**src/rtl/param_dff_register.sv**
```systemverilog
// param_dff_register
//   WIDTH-bit register with synchronous active-high reset, clock enable and
//   an 8-way mode select (hold, load, shift left/right, increment,
//   decrement, clear, set). Qbar is the bitwise complement of Q. TC flags
//   the cycle before an increment or decrement wraps.
//
//   Optional build macro: ROTATE_EN
//     defined   - SHL/SHR rotate Q and ignore SL/SR
//     undefined - SHL/SHR shift in SL/SR
module param_dff_register #(
    parameter int              WIDTH = 8,
    // Only the low WIDTH bits of the reset value are meaningful.
    parameter logic [WIDTH-1:0] INIT = '0
) (
    input  logic             C,
    input  logic             R,
    input  logic             CE,
    input  logic [2:0]       M,
    input  logic [WIDTH-1:0] D,
    input  logic             SL,
    input  logic             SR,
    output logic [WIDTH-1:0] Q,
    output logic [WIDTH-1:0] Qbar,
    output logic             TC
);

    typedef enum logic [2:0] {
        MODE_HOLD = 3'b000,
        MODE_LOAD = 3'b001,
        MODE_SHL  = 3'b010,
        MODE_SHR  = 3'b011,
        MODE_INC  = 3'b100,
        MODE_DEC  = 3'b101,
        MODE_CLR  = 3'b110,
        MODE_SET  = 3'b111
    } mode_e;

    localparam logic [WIDTH-1:0] ALL_ONES = '1;
    localparam logic [WIDTH-1:0] ALL_ZERO = '0;
    localparam logic [WIDTH-1:0] ONE      = {{(WIDTH-1){1'b0}}, 1'b1};

    logic [WIDTH-1:0] q_q;
    logic [WIDTH-1:0] q_d;
    logic [WIDTH-1:0] shl_val;
    logic [WIDTH-1:0] shr_val;
    logic             tc;

`ifdef ROTATE_EN
    // Serial inputs have no role when shifts rotate.
    logic unused_serial;
    assign unused_serial = SL ^ SR;

    // Rotating shifts feed the bit that falls off back into the other end.
    always_comb begin
        shl_val = {q_q[WIDTH-2:0], q_q[WIDTH-1]};
        shr_val = {q_q[0], q_q[WIDTH-1:1]};
    end
`else
    // Plain shifts take the new end bit from the serial inputs.
    always_comb begin
        shl_val = {q_q[WIDTH-2:0], SL};
        shr_val = {SR, q_q[WIDTH-1:1]};
    end
`endif

    // Next-state selection; an unrecognised (X/Z) mode falls to hold.
    always_comb begin
        q_d = q_q;
        if (CE) begin
            case (M)
                MODE_HOLD: q_d = q_q;
                MODE_LOAD: q_d = D;
                MODE_SHL:  q_d = shl_val;
                MODE_SHR:  q_d = shr_val;
                MODE_INC:  q_d = q_q + ONE;
                MODE_DEC:  q_d = q_q - ONE;
                MODE_CLR:  q_d = ALL_ZERO;
                MODE_SET:  q_d = ALL_ONES;
                default:   q_d = q_q;
            endcase
        end
    end

    // State register; reset wins over enable and mode on the same edge.
    always_ff @(posedge C) begin
        if (R) begin
            q_q <= INIT;
        end else begin
            q_q <= q_d;
        end
    end

    // Terminal count: high only in the cycle whose edge will wrap Q.
    always_comb begin
        tc = 1'b0;
        if (CE) begin
            case (M)
                MODE_INC: tc = (q_q == ALL_ONES);
                MODE_DEC: tc = (q_q == ALL_ZERO);
                default:  tc = 1'b0;
            endcase
        end
    end

    assign Q    = q_q;
    assign Qbar = ~q_q;
    assign TC   = tc;

endmodule

```
**config.mk**
```make
export PLATFORM = ihp-sg13g2
export DESIGN_NAME = param_dff_register
export DESIGN_NICKNAME = d
export VERILOG_FILES = /design/src/rtl/param_dff_register.sv
export SDC_FILE = /design/constraint.sdc
export NUM_CORES = 1
export LEC_CHECK = 0
export BUFFER_PORTS_ARGS = -buffer_cell sg13g2_buf_1
export CORE_AREA = 18 18 81 84
export DETAILED_ROUTE_END_ITERATION = 6
export DIE_AREA = 0 0 99 102
export PLACE_DENSITY_LB_ADDON = 0.3
export SLEW_MARGIN = 20
export SYNTH_ARGS = -nofsm -noshare
export SYNTH_HDL_FRONTEND = slang
export SYNTH_SLANG_ARGS = --single-unit
```
**constraint.sdc**
```tcl
create_clock -name C -period 1.3 [get_ports C]
set_input_delay 0.195 -clock C [delete_from_list [all_inputs] [get_ports C]]
set_output_delay 0.195 -clock C [all_outputs]
set_load 0.005 [all_outputs]
```
==> results.sh, run 1 <==
export IMPL_status="finished clean"
export IMPL_cts_tree="built"
export IMPL_synthTopCellsByArea="dfrbpq_1 (23%), a221oi_1 (9.5%), o21ai_1 (8.1%)"
export IMPL_io_pins=33
export IMPL_hold_buffers=0
export IMPL_die_w_um=99
export IMPL_cts_root_buffer="buf_2"
export IMPL_fin_crit_ns=1.252
export IMPL_r2r_worst_path_cells=6
export IMPL_initial_utilization_pct=42.13
export IMPL_drt_iter0_markers=94
export IMPL_crit_required_ns=1.11
export IMPL_syn_to_final_growth_pct=19.55
export IMPL_whs_ns=0.2801
export IMPL_min_path_type="in -> reg"
export IMPL_worstPathCellList="or4_2 > nor3_2 > nand3_1 > a21oi_2 > buf_2"
export IMPL_synth_cell_types=28
export IMPL_track_usage_pct=6.237
export IMPL_grt_pass1_vias=1200
export IMPL_drive_gt1_share_pct=8.901
export IMPL_clock_tree_buffer_depth=2
export IMPL_cp_end_kind="output port"
export IMPL_synth_top_area_share_pct=23.20
export IMPL_critPathArrivalTime_ns=1.06
export IMPL_path_max_fanout=3
export IMPL_taps=0
export IMPL_wl_metal3_mm=1.808
export IMPL_grt_max_degree=9
export IMPL_gp_congestion=0.5013
export IMPL_largest_reg_flops=8
export IMPL_drv_slew=0
export IMPL_fin_nets=209
export IMPL_ys_top_cells_by_count="inv_1 (16), nor2_1 (15), o21ai_1 (15)"
export IMPL_worst_slew_pin_slew_ns=0.2151
export IMPL_diodes=0
export IMPL_die_area_um2=10100
export IMPL_die_h_um=102
export IMPL_synth_flop_cell="dfrbpq_1"
export IMPL_finalPower_w=0.0007011
export IMPL_r2r_end="Q[6]"
export IMPL_worst_hold_path_num_cells=2
export IMPL_syn_area_um2=1689
export IMPL_cts_sinks=8
export IMPL_numPortBuffers=32
export IMPL_floorplan_rows=17
export IMPL_nFillCells=266
export IMPL_startpoint="Q[0]"
export IMPL_ant_nets=0
export IMPL_drc=0
export IMPL_clkSlewWorstSetupHoldPaths_ns=0.07
export IMPL_dpl_hpwl_mm=3.497
export IMPL_power_density_nw_per_um2=347.2
export IMPL_grt_remaining_overflow=0
export IMPL_startpoint_type="flop"
export IMPL_wirelength_metal2_mm=2.098
export IMPL_cts_buffers=3
export IMPL_first_pass_iters=4
export IMPL_clk_latency_ns=0.17
export IMPL_peakVddDrop_uv=1965
export IMPL_regToRegSetupSlack_ns=0.12
export IMPL_vias=1129
export IMPL_final_setup_skew_ns=0.008433
export IMPL_synth_warnings=1
export IMPL_avgSynthCellArea_um2=12.33
export IMPL_synth_largest_area_cell="dfrbpq_1"
export IMPL_core_area_um2=4010
export IMPL_ys_ff_latch=8
export IMPL_avgViaCountPerCell=5.911
export IMPL_grt_pass1_wl_mm=7.185
export IMPL_wl_metal4_um=330
export IMPL_fmaxAchievable_mhz=798.7
export IMPL_crit_slowest_cell="or4_2"
export IMPL_leakagePower_nw=127.1
export IMPL_hold_end="Q[0]"
export IMPL_antenna_found_initial=0
export IMPL_cap_violations=0
export IMPL_syn_inst=137
export IMPL_route_detailed_wl_per_inst_um=22.18
export IMPL_crit_path_max_incr_delay_ns=0.27
export IMPL_finalSetupViolCount=0
export IMPL_synth_most_common_cell="inv_1"
export IMPL_slew_headroom_pct=91.42
export IMPL_drv_fanout=0
export IMPL_timing_rr_start="Q[0]"
export IMPL_path_class="reg -> out"
export IMPL_ys_seq_area_share_pct=23.20
export IMPL_hp_start="R"
export IMPL_drt_total_wl_mm=4.237
export IMPL_htree_levels=1
export IMPL_hold_violations=0
export IMPL_fin_crit_sh_pct=96.31
==> metal layers <==
layer   up-vias  track usage [%]  share of wire (%)
Metal1      589                -                  -
Metal2      487            16.13                 50
Metal3       53            9.476                 43
Metal4        0                0                7.8
Metal5        -                0                  0
==> timing repair <==
item	in CTS	in global routing
setup endpoints to repair	0	1
resized for setup	0	5
setup buffers	0	4
==> stage by stage <==
step           instances  utilization, %  cell area, um2  setup slack (ns)  TNS (ns)
3_5_place_dp         184           48.60            1949           0.09941         0
5_1_grt              191           50.36            2019          -0.02871  -0.02871
3_3_place_gp         184           48.60            1949            0.1389         0
2_1_floorplan        144               -            1740            0.1982         0
6_report             191           50.36            2019           0.04803         0
4_1_cts              187           49.28            1976           0.05000         0
==> layout make-up <==
| cell class | instances | area (um2) | area share, % |
|---|---|---|---|
| inverters | 16 | 87.09 | 4.313 |
| tie cells | 8 | 58.06 | 2.875 |
| flip-flops and latches | 8 | 397.4 | 19.68 |
| clock buffers | 3 | 27.22 | 1.348 |
| repair buffers | 54 | 401.0 | 19.86 |
| multi-input cells | 102 | 1049 | 51.93 |
==> kinds of logic after synthesis <==
family | synth area share (%)
other | 0.4297
buffers and inverters | 14.61
AO/OA/AOI/OAI | 28.57
XOR/XNOR | 1.719
multiplexers | 2.148
AND/OR/NAND/NOR | 29.33
flip-flops | 23.20
==> worst max-delay path by stage <==
stage            to  slack, ns  cells after the start
5_1_grt          TC      -0.03                      5
3_5_place_dp   Q[5]        0.1                      7
2_1_floorplan  Q[7]       0.20                      6
6_report         TC       0.05                      5
4_1_cts          TC       0.05                      5
3_3_place_gp   Q[5]       0.14                      7
==> power breakdown <==
group	switching, W	total [W]	internal, W
clock network	0.0000664	0.000113	0.0000460
registers	0.0000151	0.000373	0.000358
logic	0.000122	0.000215	0.0000931
==> critical path, delay by kind of cell (launching register included) <==
family / cells / cell delay, ns
flops: 1 / 0.21
compound gates: 1 / 0.08
buf+inv: 1 / 0.08
simple gates: 3 / 0.52
==> cells in the final DEF, fill, tap and decap left out <==
cell and count:
nand3_1 1, and2_1 1, nor3_2 1, or2_2 2, nand2_1 7, or4_2 1
nor2_1 15, nand2b_1 8, nor4_2 1, nor2b_1 5, o21ai_1 15, mux2_1 2
or2_1 2, inv_1 16, nor3_1 4, buf_2 8, buf_1 49, dfrbpq_1 5
a21oi_1 9, or4_1 1, a221oi_1 11, a21oi_2 1, tiehi 8, xnor2_1 2
dfrbpq_2 3, a22oi_1 3, a21o_1 5, nand4_1 2, nor4_1 3
(Power assumes the default switching activity.)
==> run 2: changes to the inputs <==
Settings changed: CORE_AREA 18 18 81 84 to 20 20 83 86, DIE_AREA 0 0 99 102 to 0 0 103 106.
==> run 2 against run 1 <==
Against the previous run: count of clock-buffer cells in the layout unchanged; clock skew fell by 0.0075 ns; total power down 2.3%; die area grew 8.1%; wire length is 2.7% lower; maximum frequency is 1.5% higher; non-clock buffer count fell by 1; final cell count is 0.52% lower.
==> results.sh, run 2 (same netlist as run 1, synthesis figures left out) <==
export IMPL_first_pass_iters=4
export IMPL_die_h_um=106
export IMPL_finalSetupViolCount=0
export IMPL_clk_latency_ns=0.15
export IMPL_leakagePower_nw=114.3
export IMPL_route_detailed_wl_per_inst_um=21.69
export IMPL_worst_slew_pin_slew_ns=0.2441
export IMPL_rsz0062_at_grt="false"
export IMPL_final_setup_skew_ns=0.0009371
export IMPL_clkSlewWorstSetupHoldPaths_ns=0.05
export IMPL_p_int_w=0.0004948
export IMPL_fmaxAchievable_mhz=810.9
export IMPL_regToRegSetupSlack_ns=0.12
export IMPL_core_area_um2=3774
export IMPL_tns_ns=0
export IMPL_min_path_type="in -> reg"
export IMPL_syn_to_final_growth_pct=18.37
export IMPL_crit_required_ns=1.11
export IMPL_fin_crit_sh_pct=94.87
export IMPL_drive_gt1_share_pct=6.316
export IMPL_drv_fanout=0
export IMPL_crit_path_max_incr_delay_ns=0.29
export IMPL_mostFrequentLayoutCells="buf_1 (51), inv_1 (16), o21ai_1 (15), nor2_1 (15), a221oi_1 (11)"
export IMPL_pwr_share_clk_pct=14.9
export IMPL_grt_pass1_vias=1151
export IMPL_track_usage_pct=5.568
export IMPL_fin_crit_ns=1.233
export IMPL_avgViaCountPerCell=5.911
export IMPL_comb_power_share_pct=30.7
export IMPL_numPortBuffers=32
export IMPL_floorplan_rows=16
export IMPL_dpl_hpwl_mm=3.420
export IMPL_status="finished clean"
export IMPL_startpoint="Q[0]"
export IMPL_grt_remaining_overflow=0
export IMPL_vias=1123
export IMPL_die_w_um=103
export IMPL_dp_cells=183
export IMPL_diodes=0
export IMPL_ant_nets=0
export IMPL_initial_utilization_pct=44.76
export IMPL_cts_root_buffer="buf_2"
export IMPL_worstPathCellList="or4_2 > nor3_2 > nand3_1 > a21oi_1 > buf_1"
export IMPL_path_max_fanout=3
export IMPL_r2r_worst_path_cells=6
export IMPL_drt_total_wl_mm=4.122
export IMPL_hold_buffers=0
export IMPL_largest_reg_flops=8
export IMPL_grt_pass1_wl_mm=6.832
export IMPL_power_density_nw_per_um2=342.7
export IMPL_fin_nets=208
export IMPL_drc=0
export IMPL_die_area_um2=10920
export IMPL_critPathArrivalTime_ns=1.04
export IMPL_crit_slowest_cell="or4_2"
export IMPL_peakVddDrop_uv=2475
export IMPL_r2r_end="Q[7]"
export IMPL_gp_congestion=0.5237
export IMPL_cp_end_kind="output port"
export IMPL_switchingPower_w=0.0001904
export IMPL_cts_tree="built"
export IMPL_crit_end="TC"
export IMPL_p_sw_share_pct=27.78
export IMPL_cap_violations=0
export IMPL_taps=0
export IMPL_io_pins=33
export IMPL_final_cells=190
export IMPL_path_class="reg -> out"
export IMPL_drt_iter0_markers=91
export IMPL_startpoint_type="flop"
export IMPL_grt_max_degree=9
export IMPL_antenna_found_initial=0
export IMPL_cts_sinks=8
export IMPL_hold_violations=0
export IMPL_timing_rr_start="Q[3]"
export IMPL_htree_levels=1
export IMPL_cts_buffers=3
export IMPL_drv_slew=0
export IMPL_final_common_cell="buf_1"
export IMPL_clock_tree_buffer_depth=2
export IMPL_slew_headroom_pct=90.27
export IMPL_seqPwrFrac_pct=54.4
## run 2: routing by layer
layer   GRT usage (%)  up-vias  wire [um]
Metal3          8.591       36       1927
Metal2          14.57      502       2076
Metal4              0        0        118
Metal1              -      585          -
Metal5              0        -          0
## run 2: what timing repair did
item,in CTS,in global routing
setup buffers,2,2
endpoints found under the setup margin,1,3
pin swaps,1,2
hold endpoints to repair,0,0
resized for setup,0,3
## run 2: worst min-delay path by stage
stage,end,slack (ns),cells after the start,start
after floorplan,Q[0],0.25,1,R
after global placement,Q[7],0.36,2,Q[7]
after detailed placement,Q[7],0.39,2,Q[7]
after CTS,Q[0],0.28,2,R
after global routing,Q[0],0.30,2,R
final,Q[0],0.29,2,R
## run 2: per-stage QoR
stage	hold slack (ns)	utilization [%]	instance area, um2	setup slack (ns)	total power, W
after detailed placement	0.3863	51.35	1938	0.05891	0.0005815
after global routing	0.3011	52.98	1999	0.007655	0.0007275
after CTS	0.2832	52.45	1980	0.02893	0.0006843
final	0.2920	52.98	1999	0.06675	0.0006853
after floorplan	0.2478	-	1740	0.1982	0.0005252
after global placement	0.3643	51.15	1931	0.07322	0.0005777
## run 2: cell type report
cell class	instances	area [um2]
inverters	16	87.09
repair buffers	53	388.3
multi-input cells	102	1043
clock buffers	3	27.22
fillers	248	1774
flip-flops and latches	8	395.5
tie cells	8	58.06
## run 2: critical path, delay by kind of cell, from the launching register on
family,cells,cell delay [ns]
buf+inv,1,0.09
flops,1,0.20
simple gates,3,0.50
compound gates,1,0.10
## run 2: power by group through the flow
stage | registers, W | clock network [W] | logic (W)
floorplan | 0.000375 | 0 | 0.000150
global route | 0.000374 | 0.000116 | 0.000237
detailed placement | 0.000377 | 0 | 0.000204
finish | 0.000373 | 0.000102 | 0.000210
global placement | 0.000377 | 0 | 0.000201
CTS | 0.000372 | 0.000107 | 0.000205
==> run 3: changes to the inputs <==
Settings changed: ABC_AREA set to 1.
==> run 3 against run 2 <==
Against the previous run: first-iteration DRC count is 1.1% lower; utilization is 5.7 points higher; via count is 9.0% higher; clock power hardly changed; wire length is 13% higher; critical path type is now in -> reg; maximum frequency is 1.3% lower; global-route usage is 0.54 points higher; critical endpoint is now Q[6]; sequential cell count stayed put; sequential share of layout area is 1.9 points lower; total power is 11% higher; worst setup slack worse by 0.016 ns.
==> results.sh, run 3 <==
export IMPL_core_area_um2=3774
export IMPL_crit_required_ns=1.33
export IMPL_cts_sinks=8
export IMPL_dpl_hpwl_mm=3.753
export IMPL_die_w_um=103
export IMPL_syn_area_um2=1622
export IMPL_largest_reg_flops=8
export IMPL_clkSlewWorstSetupHoldPaths_ns=0.05
export IMPL_mostFrequentLayoutCells="buf_1 (59), nand2_1 (24), nand3_1 (15), inv_1 (12), nor2_1 (12)"
export IMPL_floorplan_rows=16
export IMPL_numPortBuffers=32
export IMPL_drv_slew=0
export IMPL_ant_nets=0
export IMPL_worst_hold_path_num_cells=2
export IMPL_finalPower_w=0.0007613
export IMPL_timing_rr_start="Q[3]"
export IMPL_taps=0
export IMPL_fin_crit_sh_pct=96.07
export IMPL_hold_violations=0
export IMPL_regToRegSetupSlack_ns=0.11
export IMPL_peakVddDrop_uv=3092
export IMPL_antenna_found_initial=0
export IMPL_cts_root_buffer="buf_2"
export IMPL_cp_end_kind="flop"
export IMPL_r2r_end="Q[6]"
export IMPL_avgViaCountPerCell=5.667
export IMPL_r2r_worst_path_cells=10
export IMPL_synthTopCellsByArea="dfrbpq_1 (24%), nand2_1 (12%), nand3_1 (8.4%)"
export IMPL_synth_top_area_share_pct=24.16
export IMPL_initial_utilization_pct=42.98
export IMPL_track_usage_pct=6.107
export IMPL_synth_most_common_cell="nand2_1"
export IMPL_first_pass_iters=4
export IMPL_drt_iter0_markers=90
export IMPL_ys_ff_latch=8
export IMPL_path_max_fanout=7
export IMPL_drt_total_wl_mm=4.654
export IMPL_final_common_cell="buf_1"
export IMPL_htree_levels=1
export IMPL_synth_cell_types=23
export IMPL_grt_max_degree=9
export IMPL_status="finished clean"
export IMPL_cts_buffers=3
export IMPL_diodes=0
export IMPL_drc=0
export IMPL_hp_start="R"
export IMPL_tns_ns=0
export IMPL_clk_latency_ns=0.15
export IMPL_io_pins=33
export IMPL_ys_top_cells_by_count="nand2_1 (27), inv_1 (16), nand3_1 (15)"
export IMPL_final_setup_skew_ns=0.003114
export IMPL_grt_pass1_wl_mm=7.502
export IMPL_ys_seq_area_share_pct=24.16
export IMPL_fmaxAchievable_mhz=800.7
export IMPL_fin_nets=234
export IMPL_clock_tree_buffer_depth=2
export IMPL_power_density_nw_per_um2=343.6
export IMPL_die_h_um=106
export IMPL_synth_warnings=1
export IMPL_grt_pass1_vias=1214
export IMPL_cap_violations=0
export IMPL_vias=1224
export IMPL_dp_worst_setup_slack_ns=-0.09286
export IMPL_path_class="in -> reg"
export IMPL_startpoint_type="primary input"
export IMPL_cts_tree="built"
export IMPL_min_path_type="in -> reg"
export IMPL_syn_inst=144
export IMPL_synth_flop_cell="dfrbpq_1"
export IMPL_gp_congestion=0.5295
export IMPL_worst_slew_pin_slew_ns=0.2752
export IMPL_fin_ws_ns=0.05110
export IMPL_drive_gt1_share_pct=14.35
export IMPL_grt_remaining_overflow=0
export IMPL_finalSetupViolCount=0
export IMPL_avgSynthCellArea_um2=11.26
export IMPL_syn_to_final_growth_pct=36.58
export IMPL_hold_end="Q[1]"
export IMPL_leakagePower_nw=103.2
export IMPL_fin_crit_ns=1.249
export IMPL_critPathArrivalTime_ns=1.28
export IMPL_drv_fanout=0
export IMPL_route_detailed_wl_per_inst_um=21.55
export IMPL_die_area_um2=10920
export IMPL_hold_buffers=0
export IMPL_slew_headroom_pct=89.02
export IMPL_utilization_pct=58.70
export IMPL_synth_largest_area_cell="dfrbpq_1"
## run 3: changes by cell type after synthesis, sizes merged, moves of 5 or more
cell    change
nand2      +26
nand3      +14
buf         -7
nand2b      -7
o21ai       -6
a21o        -5
a221oi      -5
## run 3: kinds of logic (layout without fill, tap and decap cells)
group	count (synthesis)	count (layout)	synth area share, %
buffers and inverters	20	85	9.173
AO/OA/AOI/OAI	28	28	17.89
flip-flops	8	8	24.16
AND/OR/NAND/NOR	79	79	41.17
other	1	8	0.4474
XOR/XNOR	8	8	7.159
## run 3: worst max-delay path by stage
stage          from    to  cells after the start
2_1_floorplan  M[2]  Q[7]                     12
3_3_place_gp   M[0]  Q[7]                     13
3_5_place_dp   M[1]  Q[7]                     13
4_1_cts        M[1]    TC                      9
5_1_grt        Q[2]  Q[7]                     11
6_report       M[1]  Q[6]                     13
## run 3: area by class of cell
type,count,area (um2)
Sequential cell,8,395.5
Clock buffer,3,27.22
Tie cell,8,58.06
Fill cell,237,1559
Timing Repair Buffer,65,526.2
Inverter,17,105.2
Multi-Input combinational cell,115,1103
## run 3: stage by stage
step	area (um2)	hold slack (ns)	cells
6_report	2215	0.2546	216
5_1_grt	2215	0.2476	216
4_1_cts	2096	0.2396	210
3_5_place_dp	2068	0.3779	207
3_3_place_gp	2068	0.3691	207
2_1_floorplan	1673	0.2508	151
## run 3: timing repair
item | CTS | global route
setup buffers | 0 | 6
resized for setup | 0 | 17
setup endpoints to repair | 0 | 4
## run 3: metal layers
| metal | global-route usage (%) | up-vias | wire (um) |
|---|---|---|---|
| Metal4 | 0 | 0 | 248 |
| Metal3 | 9.447 | 40 | 2082 |
| Metal2 | 15.95 | 552 | 2323 |
| Metal5 | 0 | - | 0 |
| Metal1 | - | 632 | - |
## run 3: power by group
part | switching, W | internal, W
Combinational | 0.000161 | 0.000119
Sequential | 0.0000202 | 0.000358
Clock | 0.0000567 | 0.0000458
Total | 0.000238 | 0.000523
## run 3: critical path, stage by stage
cell and delay [ns]:
buf_8 0.06, inv_4 0.03, nand3_1 0.14, buf_8 0.13, xnor2_1 0.13, nand2_2 0.11, buf_1 0.09, nor2b_1 0.06
nand2_1 0.07, nand2_2 0.04, xor2_1 0.10, nand2_1 0.06, a21oi_1 0.07
